$ cat config.mk
export PLATFORM = ihp-sg13g2
export DESIGN_NAME = magcomp_serial_cascade
export DESIGN_NICKNAME = d
export VERILOG_FILES = /design/src/rtl/magcomp_pkg.sv /design/src/rtl/magnitudecomp2bit.sv /design/src/rtl/magcomp_serial_cascade.sv
export SDC_FILE = /design/constraint.sdc
export NUM_CORES = 1
export LEC_CHECK = 0
export BUFFER_PORTS_ARGS = -buffer_cell sg13g2_buf_2
export CAP_MARGIN = 20
export CELL_PAD_IN_SITES_DETAIL_PLACEMENT = 1
export CELL_PAD_IN_SITES_GLOBAL_PLACEMENT = 1
export CORE_UTILIZATION = 44
export DETAILED_ROUTE_END_ITERATION = 16
export PLACE_DENSITY_LB_ADDON = 0.1
export SLEW_MARGIN = 30
export SYNTH_ARGS = -nofsm -noshare
export SYNTH_HDL_FRONTEND = slang
export SYNTH_HIERARCHICAL = 1
export SYNTH_SLANG_ARGS = --single-unit
$ cat constraint.sdc
create_clock -name clk -period 1.8 [get_ports clk]
set_clock_uncertainty 0.15 [all_clocks]
set_input_delay 0.09 -clock clk [delete_from_list [all_inputs] [get_ports clk]]
set_output_delay 0.09 -clock clk [all_outputs]
set_load 0.05 [all_outputs]
$ cat src/rtl/magcomp_pkg.sv
// Shared types for the serial magnitude comparator: FSM states and the
// three-way verdict, plus conversions to and from the c0/c1/c2 flag triple.
package magcomp_pkg;

  typedef enum logic [1:0] {
    IDLE,
    RUN,
    DONE
  } state_t;

  typedef enum logic [1:0] {
    GT,
    EQ,
    LT
  } verdict_t;

  // Flags arrive as {lt, eq, gt} == {c2, c1, c0}; anything not cleanly one-hot reads as EQ.
  function automatic verdict_t verdict_from_flags(input logic gt, input logic eq, input logic lt);
    verdict_t v;
    case ({lt, eq, gt})
      3'b001:  v = GT;
      3'b100:  v = LT;
      default: v = EQ;
    endcase
    return v;
  endfunction

  // Returns {c2, c1, c0}.
  function automatic logic [2:0] verdict_onehot(input verdict_t v);
    logic [2:0] c;
    case (v)
      GT:      c = 3'b001;
      EQ:      c = 3'b010;
      LT:      c = 3'b100;
      default: c = 3'b000;
    endcase
    return c;
  endfunction

endpackage

$ cat src/rtl/magnitudecomp2bit.sv
// Combinational 2-bit magnitude comparator: c0 = a>b, c1 = a==b, c2 = a<b.
module magnitudecomp2bit (
  input  logic [1:0] a,
  input  logic [1:0] b,
  output logic       c0,
  output logic       c1,
  output logic       c2
);

  assign c0 = (a > b);
  assign c1 = (a == b);
  assign c2 = (a < b);

endmodule

$ cat src/rtl/magcomp_serial_cascade.sv
// Multi-cycle WIDTH-bit magnitude comparator: scans operands MSB digit first
// through a 2-bit comparator and stops at the first unequal digit.
module magcomp_serial_cascade
  import magcomp_pkg::*;
#(
  parameter int unsigned WIDTH = 8
) (
  input  logic             clk,
  input  logic             rst,
  input  logic             start,
  input  logic [WIDTH-1:0] a,
  input  logic [WIDTH-1:0] b,
  output logic             busy,
  output logic             done,
  output logic             c0,
  output logic             c1,
  output logic             c2
);

  localparam int unsigned DIGITS = WIDTH / 2;
  localparam int unsigned CW     = (DIGITS > 1) ? $clog2(DIGITS) : 1;

  if ((WIDTH < 2) || ((WIDTH % 2) != 0)) begin : g_width_check
    $error("magcomp_serial_cascade: WIDTH must be even and >= 2");
  end

  state_t          state_q;
  logic [WIDTH-1:0] sa_q;
  logic [WIDTH-1:0] sb_q;
  logic [CW-1:0]    cnt_q;
  verdict_t         verdict_q;
  verdict_t         verdict_d;
  verdict_t         digit_v;
  logic             done_q;
  logic [2:0]       c_q;
  logic             dgt;
  logic             deq;
  logic             dlt;

  magnitudecomp2bit u_digit (
    .a  (sa_q[WIDTH-1 -: 2]),
    .b  (sb_q[WIDTH-1 -: 2]),
    .c0 (dgt),
    .c1 (deq),
    .c2 (dlt)
  );

  always_comb begin
    digit_v   = verdict_from_flags(dgt, deq, dlt);
    verdict_d = (verdict_q == EQ) ? digit_v : verdict_q;
  end

  // done and c0..c2 are loaded on the RUN->DONE edge so they are valid throughout DONE.
  always_ff @(posedge clk or posedge rst) begin
    if (rst) begin
      state_q   <= IDLE;
      sa_q      <= '0;
      sb_q      <= '0;
      cnt_q     <= '0;
      verdict_q <= EQ;
      done_q    <= 1'b0;
      c_q       <= '0;
    end else begin
      done_q <= 1'b0;
      unique case (state_q)
        IDLE: begin
          if (start) begin
            sa_q      <= a;
            sb_q      <= b;
            cnt_q     <= CW'(DIGITS - 1);
            verdict_q <= EQ;
            state_q   <= RUN;
          end
        end
        RUN: begin
          sa_q      <= sa_q << 2;
          sb_q      <= sb_q << 2;
          verdict_q <= verdict_d;
          if ((digit_v != EQ) || (cnt_q == '0)) begin
            state_q <= DONE;
            done_q  <= 1'b1;
            c_q     <= verdict_onehot(verdict_d);
          end else begin
            cnt_q <= cnt_q - CW'(1);
          end
        end
        DONE: begin
          state_q <= IDLE;
        end
        default: begin
          state_q <= IDLE;
        end
      endcase
    end
  end

  assign busy = (state_q != IDLE);
  assign done = done_q;
  assign c0   = c_q[0];
  assign c1   = c_q[1];
  assign c2   = c_q[2];

endmodule

==> metrics.cfg, run 1 <==
[clocking]
htree_levels=2
path_clk_slew_ps=50
clock_path_buffers=2
cts.sinks=26
cts_root_buffer=buf_4
clk_latency_ps=200
tritoncts=done
numCtsBuffers=5

[global_routing]
track_usage=0.06451
grt_pass1_vias=1243
grt_max_degree=9
antenna_found_initial=0
grt_pass1_wl_mm=7.956
grt-ovfl-total=0

[route]
viasPerCell=6.124
drc=0
drtIter0Drc=68
ant_nets=0
wirelength_mm=4.772
vias=1133
post_drt_wl_per_cell_um=25.79
dr.pass1.iters=4

[power_and_ir_drop]
peakVddDrop_v=0.008475
pwr-share-seq=0.560
power_density_mw_per_mm2=780.1
power.share.combinational=0.337
p_sw_uw=694.9
pwr-share-clk=0.103
leakage_uw=0.1263
internal-power_uw=1512
p_sw_frac=0.3149

[timing]
tightest_slew_ps=317.6
hold_viol_final=0
drv_fanout=0
min_period_ps=1646
rsz0062_at_grt=false
slew_viol_final=0
fin_setup_tns_ps=0
max_freq_mhz=607.7
relSlewSlack=0.8733
setup_viol=0
finalWorstSetupSlack_ps=154.4
fin_crit_sh=0.9142

[worst_hold_path]
min_path_type=in2reg

[floorplanning]
start_util=0.4730
core-area_mm2=0.004899
dieArea_mm2=0.01157
fp.dieW_um=107.6
chipHeight_um=107.6
io_pins=24
fp-row-count=18
nWellTaps=0

[cells_and_area]
layout_common_cells=dfrbpq_1, buf_2, o21ai_1, a22oi_1
fill_cells=334
diodes=0
layout.nets=204
drive_above_1_share=0.1838
syn2layout_area_growth_pct=22.08
layout_commonest_cell=dfrbpq_1
stdcell_area_mm2=0.002829

[placement]
pre_cts_ws_ps=195.5
placed_area_mm2=0.002549
gp_congestion=0.5099
io_buffers=23
dp_hpwl_mm=3.505

[synth]
ys_seq_elements=26
syn-num-nets=158
syn_avg_cell_area_um2=16.67
post_synth_num_cell_types=24
syn_area_mm2=0.002317
yosys_warnings=4
seq_area_frac_synth=0.5499
synth-main-ff-cell=dfrbpq_1
syn_inst=139

[run_status]
status=finished clean

[job]
cap_violations=0

[critical_path]
endpoint_kind=flop
cp.required_ps=1730
critical_path_peak_fanout=6
critical_path_arrival_ps=1570
start_kind=flop
critPathKind=reg2reg

==> critical path, stage by stage, from the launching register on <==
cell,delay (ps)
dfrbpq_1,210
nor2b_2,130
a21oi_1,80
nor2_1,180
xnor2_1,170
nor2_2,110
o21ai_1,270
mux2_1,230
==> power by group through the flow <==
stage	Clock (µW)	Combinational [µW]	Sequential, µW
global placement	0	691	1240
CTS	233	744	1240
finish	228	744	1230
floorplan	0	532	1240
detailed placement	0	721	1250
global route	258	833	1260
==> repair_timing <==
item | in CTS | in global routing
setup buffers | 0 | 0
endpoints found under the hold margin | 12 | 0
resized for setup | 0 | 0
hold buffers | 12 | 0
==> layout make-up <==
class	instances	area, µm²	area share
Clock buffer	5	72.58	0.02566
Clock inverter	2	10.89	0.003849
Inverter	11	61.69	0.02181
Multi-Input combinational cell	95	925.3	0.3271
Sequential cell	26	1274	0.4503
Timing Repair Buffer	46	484.4	0.1713
==> stage by stage <==
| step | utilization | instances | total power (µW) | hold slack (ps) |
|---|---|---|---|---|
| 2_1_floorplan | - | 139 | 1768 | 50.76 |
| 3_3_place_gp | 0.5204 | 166 | 1928 | 121.4 |
| 3_5_place_dp | 0.5204 | 166 | 1968 | 125.7 |
| 4_1_cts | 0.5774 | 185 | 2214 | 3.332 |
| 5_1_grt | 0.5774 | 185 | 2351 | 24.54 |
| 6_report | 0.5774 | 185 | 2207 | 14.11 |
==> routing by layer <==
layer,wire (µm),global-route usage,vias up,part of all wire
Metal5,4,0,-,0.00084
Metal4,28,0,2,0.0059
Metal2,2767,0.1776,514,0.58
Metal1,-,-,607,-
Metal3,1971,0.09117,10,0.41
==> flip-flops by register name, summed over array words and instances (netlist names) <==
signal     count
sa_q           8
state_q        2
cnt_q          2
sb_q           8
verdict_q      2
c_q            3
done           1
==> synthesized netlist by cell type, types with 3 or more instances <==
master | number | area, µm²
dfrbpq_1 | 26 | 1274
a21oi_1 | 4 | 36.29
inv_1 | 10 | 54.43
nor2b_1 | 5 | 45.36
or2_1 | 3 | 27.22
a22oi_1 | 21 | 227.8
o21ai_1 | 22 | 199.6
nor3_1 | 4 | 36.29
buf_2 | 3 | 27.22
nor2_1 | 9 | 65.32
nand2_1 | 11 | 79.83
buf_1 | 4 | 29.03
==> path summary, 6_finish.rpt <==
kind	start	cells past startpoint	slack [ps]	to
max in group asynchronous	rst	3	1140	verdict_q[0]
worst max register to register	sa_q[6]	7	150	c_q[0]
min in group asynchronous	rst	2	70	sb_q[0]
worst max-delay path	sa_q[6]	7	150	c_q[0]
worst min register to register	sa_q[5]	2	150	sa_q[5]
worst min-delay path	start	3	10	sa_q[4]
==> logic make-up (layout without fill, tap and decap cells) <==
| logic type | Yosys count | count (layout) | synth area share |
|---|---|---|---|
| flops | 26 | 26 | 0.5499 |
| xor+xnor | 2 | 2 | 0.01253 |
| buf+inv | 18 | 64 | 0.05092 |
| simple gates | 42 | 42 | 0.1598 |
| mux | 2 | 2 | 0.01567 |
| compound gates | 49 | 49 | 0.2112 |
Note: power is estimated with default switching activity, not from simulation.
==> inputs of run 2 (changes only) <==
Settings changed: ABC_AREA set to 1, CORE_UTILIZATION 44 to 43.
Clock period 1.8 ns to 1.56 ns, I/O delays scaled along.
==> metrics.cfg, run 2 <==
[run_status]
status=finished clean

[synth]
post_synth_num_cell_types=21  ; -13%
synth.most_common_cell=nand2_1
synth_top_area_share=0.5303  ; -0.01963
syn-num-nets=176  ; +11%
syn_area_mm2=0.002402  ; +3.7%
syn_avg_cell_area_um2=15.30  ; -8.2%
synth-main-ff-cell=dfrbpq_1
ys_seq_elements=26  ; unchanged
ys_top_cells_by_count=nand2_1, inv_1, dfrbpq_1
yosys_warnings=4  ; unchanged
synth_area_leaders=dfrbpq_1, nand2_1, o21ai_1, inv_1, a22oi_1
seq_area_frac_synth=0.5303  ; -0.01963
syn_inst=157  ; +13%
synth_largest_area_cell=dfrbpq_1

[timing]
min_period_ps=1242  ; -403.7 ps
rsz0062_at_grt=false
slew_viol_final=0  ; unchanged
relSlewSlack=0.9090  ; +0.03567
setup_viol=0  ; unchanged
max_freq_mhz=805.2  ; +33%
hold_viol_final=0  ; unchanged
tightest_slew_ps=228.2  ; -89.44 ps
fin_setup_tns_ps=0  ; unchanged
drv_fanout=0  ; unchanged
finalWorstSetupSlack_ps=318.1  ; +163.7 ps
fin_crit_sh=0.7961  ; -0.1181

[critical_path]
critPathBufInv=2  ; +2
crit_path_frequent_cell=nand2_1
ff2ff_path_depth=10  ; +3
critPathTopFamily=simple AND/OR/NAND/NOR gates
start_kind=flop
critical_path_peak_fanout=4  ; -2
critPathKind=reg2reg
endpoint_kind=flop
cp.required_ps=1500  ; -230 ps
critPathSlowestCell=dfrbpq_1
critical_path_arrival_ps=1180  ; -390 ps
cp.depth=10  ; +3
crit_path_cell_trace=inv_2 > nand2_1 > a21oi_1 > inv_1 > nand3_1 > nand2_2 > nor2b_2 > nor2b_2 > nand2_1 > nand2_1
cp_slowest_stage_delay_ps=220  ; -50 ps

[clocking]
clock_path_buffers=2  ; unchanged
tritoncts=done
htree_levels=2  ; unchanged
clk_latency_ps=200  ; about the same
cts.sinks=26  ; unchanged
cts_root_buffer=buf_4
path_clk_slew_ps=50  ; about the same
cts_post_setup_buffers_inserted=0  ; unchanged
numCtsBuffers=5  ; unchanged

[cells_and_area]
biggestRegsByFlops=sa_q (8), sb_q (8), c_q (3)
diodes=0  ; unchanged
layout.nets=227  ; +11%
stdcell_area_mm2=0.002934  ; +3.7%
final_cells=208  ; +12%
layout_common_cells=nand2_1, inv_1, dfrbpq_1, buf_2, o21ai_1
utilization=0.5491  ; -0.02834
syn2layout_area_growth_pct=22.13  ; about the same
fill_cells=371  ; +11%
layout_commonest_cell=nand2_1
drive_above_1_share=0.2067  ; +0.02295

[global_routing]
track_usage=0.05798  ; -0.006530
antenna_found_initial=0  ; unchanged
grt-ovfl-total=0  ; unchanged
grt_pass1_wl_mm=7.740  ; -2.7%
grt_max_degree=9  ; unchanged
grt_pass1_vias=1279  ; +2.9%

[route]
vias=1173  ; +3.5%
ant_nets=0  ; unchanged
drc=0  ; unchanged
viasPerCell=5.639  ; -7.9%
wirelength_mm=4.665  ; -2.2%
post_drt_wl_per_cell_um=22.43  ; -13%
dr.pass1.iters=4  ; unchanged
drtIter0Drc=47  ; -31%

[placement]
io_buffers=23  ; unchanged
placed_area_mm2=0.002589  ; +1.6%
gp_congestion=0.4697  ; -7.9%
pre_cts_ws_ps=331.6  ; +136.1 ps
dp_hpwl_mm=3.478  ; -0.77%
dp_cells=185  ; +11%

[floorplanning]
core-area_mm2=0.005343  ; +9.1%
start_util=0.4496  ; -0.02339
dieArea_mm2=0.01204  ; +4.1%
nWellTaps=0  ; unchanged
fp.dieW_um=109.7  ; +2.0%
fp-row-count=19  ; +1
io_pins=24  ; unchanged
chipHeight_um=109.7  ; +2.0%

[job]
cap_violations=0  ; unchanged

[power_and_ir_drop]
peakVddDrop_v=0.004188  ; -51%
power_density_mw_per_mm2=919.1  ; +18%
leakage_uw=0.1493  ; +18%

[worst_hold_path]
min_path_type=in2async

## run 2: final timing paths
check	start	slack (ps)	to
setup / recovery	sa_q[7]	320	c_q[0]
hold / removal	rst	30	cnt_q[1]
setup reg to reg	sa_q[7]	320	c_q[0]
hold reg to reg	c_q[2]	150	c_q[2]
max in group asynchronous	rst	940	done
min in group clk	start	70	sb_q[6]
## run 2: final cells by class
class	instances	area, µm²	share of cell area
multi-input cells	94	849.1	0.2894
flip-flops and latches	26	1274	0.4341
inverters	32	185.1	0.06308
clock buffers	5	72.58	0.02474
clock inverters	2	10.89	0.003711
repair buffers	49	542.5	0.1849
## run 2: through the flow
step | hold WS [ps] | power (µW)
after floorplan | 38.32 | 2230
after global placement | 103.5 | 2380
after detailed placement | 109.6 | 2418
after CTS | 22.42 | 2718
after global routing | 29.64 | 2889
final | 27.70 | 2697
## run 2: repair_timing
item                                    CTS  global route
endpoints found under the setup margin    0             0
endpoints found under the hold margin    16             0
gates resized for setup                   0             0
hold buffers                             16             0
## run 2: kinds of logic after synthesis
group,after synthesis,synth area share
xor gates and xnor gates,1,0.006043
and+or+nand+nor,61,0.2130
buffers and inverters,37,0.1163
DFF,26,0.5303
AOI/OAI and AO/OA,32,0.1343
## run 2: per-layer routing
metal   wire length (µm)  track usage  vias up
Metal5                 0            0        -
Metal3              1888      0.08521       16
Metal2              2715       0.1563      536
Metal1                 -            -      621
Metal4                61            0        0
## run 2: power by group
group          internal, µW  switching (µW)
clock network           122             146
logic                   367             642
registers              1310             105
total                  1800             893
==> inputs of run 3 (changes only) <==
Settings changed: CORE_UTILIZATION 43 to 39.
Clock period 1.56 ns to 1.13 ns, I/O delays scaled along.
==> metrics.cfg, run 3 (synthesis results as in run 2) <==
[run_status]
status=complete, but fails checks
violations=negative setup slack

[power_and_ir_drop]
leakage_uw=0.1692  ; +13%
power_density_mw_per_mm2=1305  ; +42%
pwr-share-seq=0.483  ; -0.044
power.share.combinational=0.428  ; +0.054
p_sw_frac=0.3330  ; +0.002030
internal-power_uw=2725  ; +51%
p_sw_uw=1361  ; +52%
pwr-share-clk=0.090  ; -0.009
peakVddDrop_v=0.008988  ; +110%

[critical_path]
cp.required_ps=1060  ; -440 ps
critPathKind=reg2reg
critPathSlowestCell=dfrbpq_2
r2r_slack_ps=-70  ; -390 ps
cp_slowest_stage_delay_ps=220  ; about the same
critical_path_arrival_ps=1130  ; -50 ps
endpoint_kind=flop
critical_path_peak_fanout=3  ; -1
crit_path_cell_trace=inv_4 > nor2_2 > inv_2 > a21oi_2 > nand3_1 > nand3_1 > nand2_2 > nand2_1 > nand2_1
start_kind=flop

[floorplanning]
fp.dieW_um=113.5  ; +3.4%
nWellTaps=0  ; unchanged
fp-row-count=20  ; +1
chipHeight_um=113.5  ; +3.4%
start_util=0.4086  ; -0.04093
dieArea_mm2=0.01288  ; +6.9%
core-area_mm2=0.005879  ; +10%
io_pins=24  ; unchanged

[timing]
drv_fanout=0  ; unchanged
rsz0062_at_grt=true
hold_viol_final=0  ; unchanged
max_freq_mhz=835.3  ; +3.7%
whs_ps=23.61  ; -4.096 ps
min_period_ps=1197  ; -44.79 ps
fin_crit_sh=1.059  ; +0.2633
relSlewSlack=0.9238  ; +0.01481
setup_viol=10  ; +10
slew_viol_final=0  ; unchanged
finalWorstSetupSlack_ps=-67.14  ; -385.2 ps
tightest_slew_ps=191.1  ; -37.12 ps
fin_setup_tns_ps=-456.4  ; -456.4 ps

[route]
metal2_length_mm=2.712  ; -0.11%
drc=0  ; unchanged
drtIter0Drc=44  ; -6.4%
post_drt_wl_per_cell_um=21.46  ; -4.3%
wirelength_mm=4.806  ; +3.0%
metal3_wirelength_mm=1.999  ; +5.9%
dr.pass1.iters=4  ; unchanged
viasPerCell=5.424  ; -3.8%
vias=1215  ; +3.6%
ant_nets=0  ; unchanged
dr_wl_metal4_um=94  ; +54%

[cells_and_area]
drive_above_1_share=0.2679  ; +0.06113
diodes=0  ; unchanged
stdcell_area_mm2=0.003132  ; +6.7%
layout_commonest_cell=nand2_1
fill_cells=421  ; +13%
layout.nets=243  ; +7.0%
layout_common_cells=nand2_1, inv_1, buf_2, dfrbpq_1, buf_1
biggestRegsByFlops=sa_q (8), sb_q (8), c_q (3)
syn2layout_area_growth_pct=30.36
final_cells=224  ; +7.7%

[global_routing]
grt_max_degree=9  ; unchanged
track_usage=0.05746  ; -0.0005169
grt_pass1_wl_mm=8.049  ; +4.0%
grt-ovfl-total=0  ; unchanged
antenna_found_initial=0  ; unchanged
grt_pass1_vias=1360  ; +6.3%

[placement]
gp_congestion=0.4778  ; +1.7%
dp_cells=194  ; +4.9%
placed_area_mm2=0.002698  ; +4.2%
dp_hpwl_mm=3.587  ; +3.1%
io_buffers=23  ; unchanged

[clocking]
htree_levels=2  ; unchanged
cts_root_buffer=buf_4
clk_latency_ps=190  ; about the same
path_clk_slew_ps=50  ; about the same
clock_path_buffers=2  ; unchanged
tritoncts=done
numCtsBuffers=5  ; unchanged
cts.sinks=26  ; unchanged

[worst_hold_path]
min_path_type=in2reg

[job]
cap_violations=0  ; unchanged

==> run 3: critical path, delay by kind of cell (launching register included) <==
kind / cells / cell delay [ps]
AOI/OAI and AO/OA: 1 / 70
buffers and inverters: 2 / 70
DFF: 1 / 220
and+or+nand+nor: 6 / 580
==> run 3: stage by stage <==
step / total power, µW / worst slack [ps] / util
global placement: 3444 / -48.52 / 0.4590
global route: 4381 / -180.1 / 0.5327
CTS: 4023 / -79.42 / 0.5253
finish: 4086 / -67.14 / 0.5327
floorplan: 3079 / 76.10 / -
detailed placement: 3523 / -117.3 / 0.4590
==> run 3: repair_timing <==
item                                   CTS  global route
hold buffers                            16             0
endpoints found under the hold margin   16             0
pin swaps                                6             6
resized for setup                        7             7
setup buffers                            5             3
setup endpoints to repair               11            25
==> run 3: path summary, 6_finish.rpt <==
check | start | end | cells past startpoint
max | sa_q[7] | cnt_q[0] | 9
min | start | sa_q[3] | 4
max reg2reg | sa_q[7] | cnt_q[0] | 9
min reg2reg | c_q[2] | c_q[2] | 2
max in group asynchronous | rst | sb_q[2] | 3
min in group asynchronous | rst | sb_q[1] | 2
==> run 3: power groups by stage <==
stage	combinational [µW]	sequential [µW]	clock [µW]
2_1_floorplan	1060	2020	0
3_3_place_gp	1480	1960	0
3_5_place_dp	1550	1980	0
4_1_cts	1670	1970	380
5_1_grt	1960	2000	415
6_report	1750	1970	366
==> run 3: area by class of cell <==
type,count,area (µm²),share of cell area
Clock inverter,2,10.89,0.003476
Clock buffer,5,72.58,0.02318
Sequential cell,26,1279,0.4085
Multi-Input combinational cell,94,874.5,0.2793
Timing Repair Buffer,65,700.4,0.2236
Inverter,32,194.1,0.06199
==> run 3: metal layers <==
metal	vias to the layer above	GRT usage	part of all wire
Metal4	0	0	0.020
Metal2	544	0.1555	0.56
Metal5	-	0	0
Metal1	654	-	-
Metal3	17	0.08312	0.42
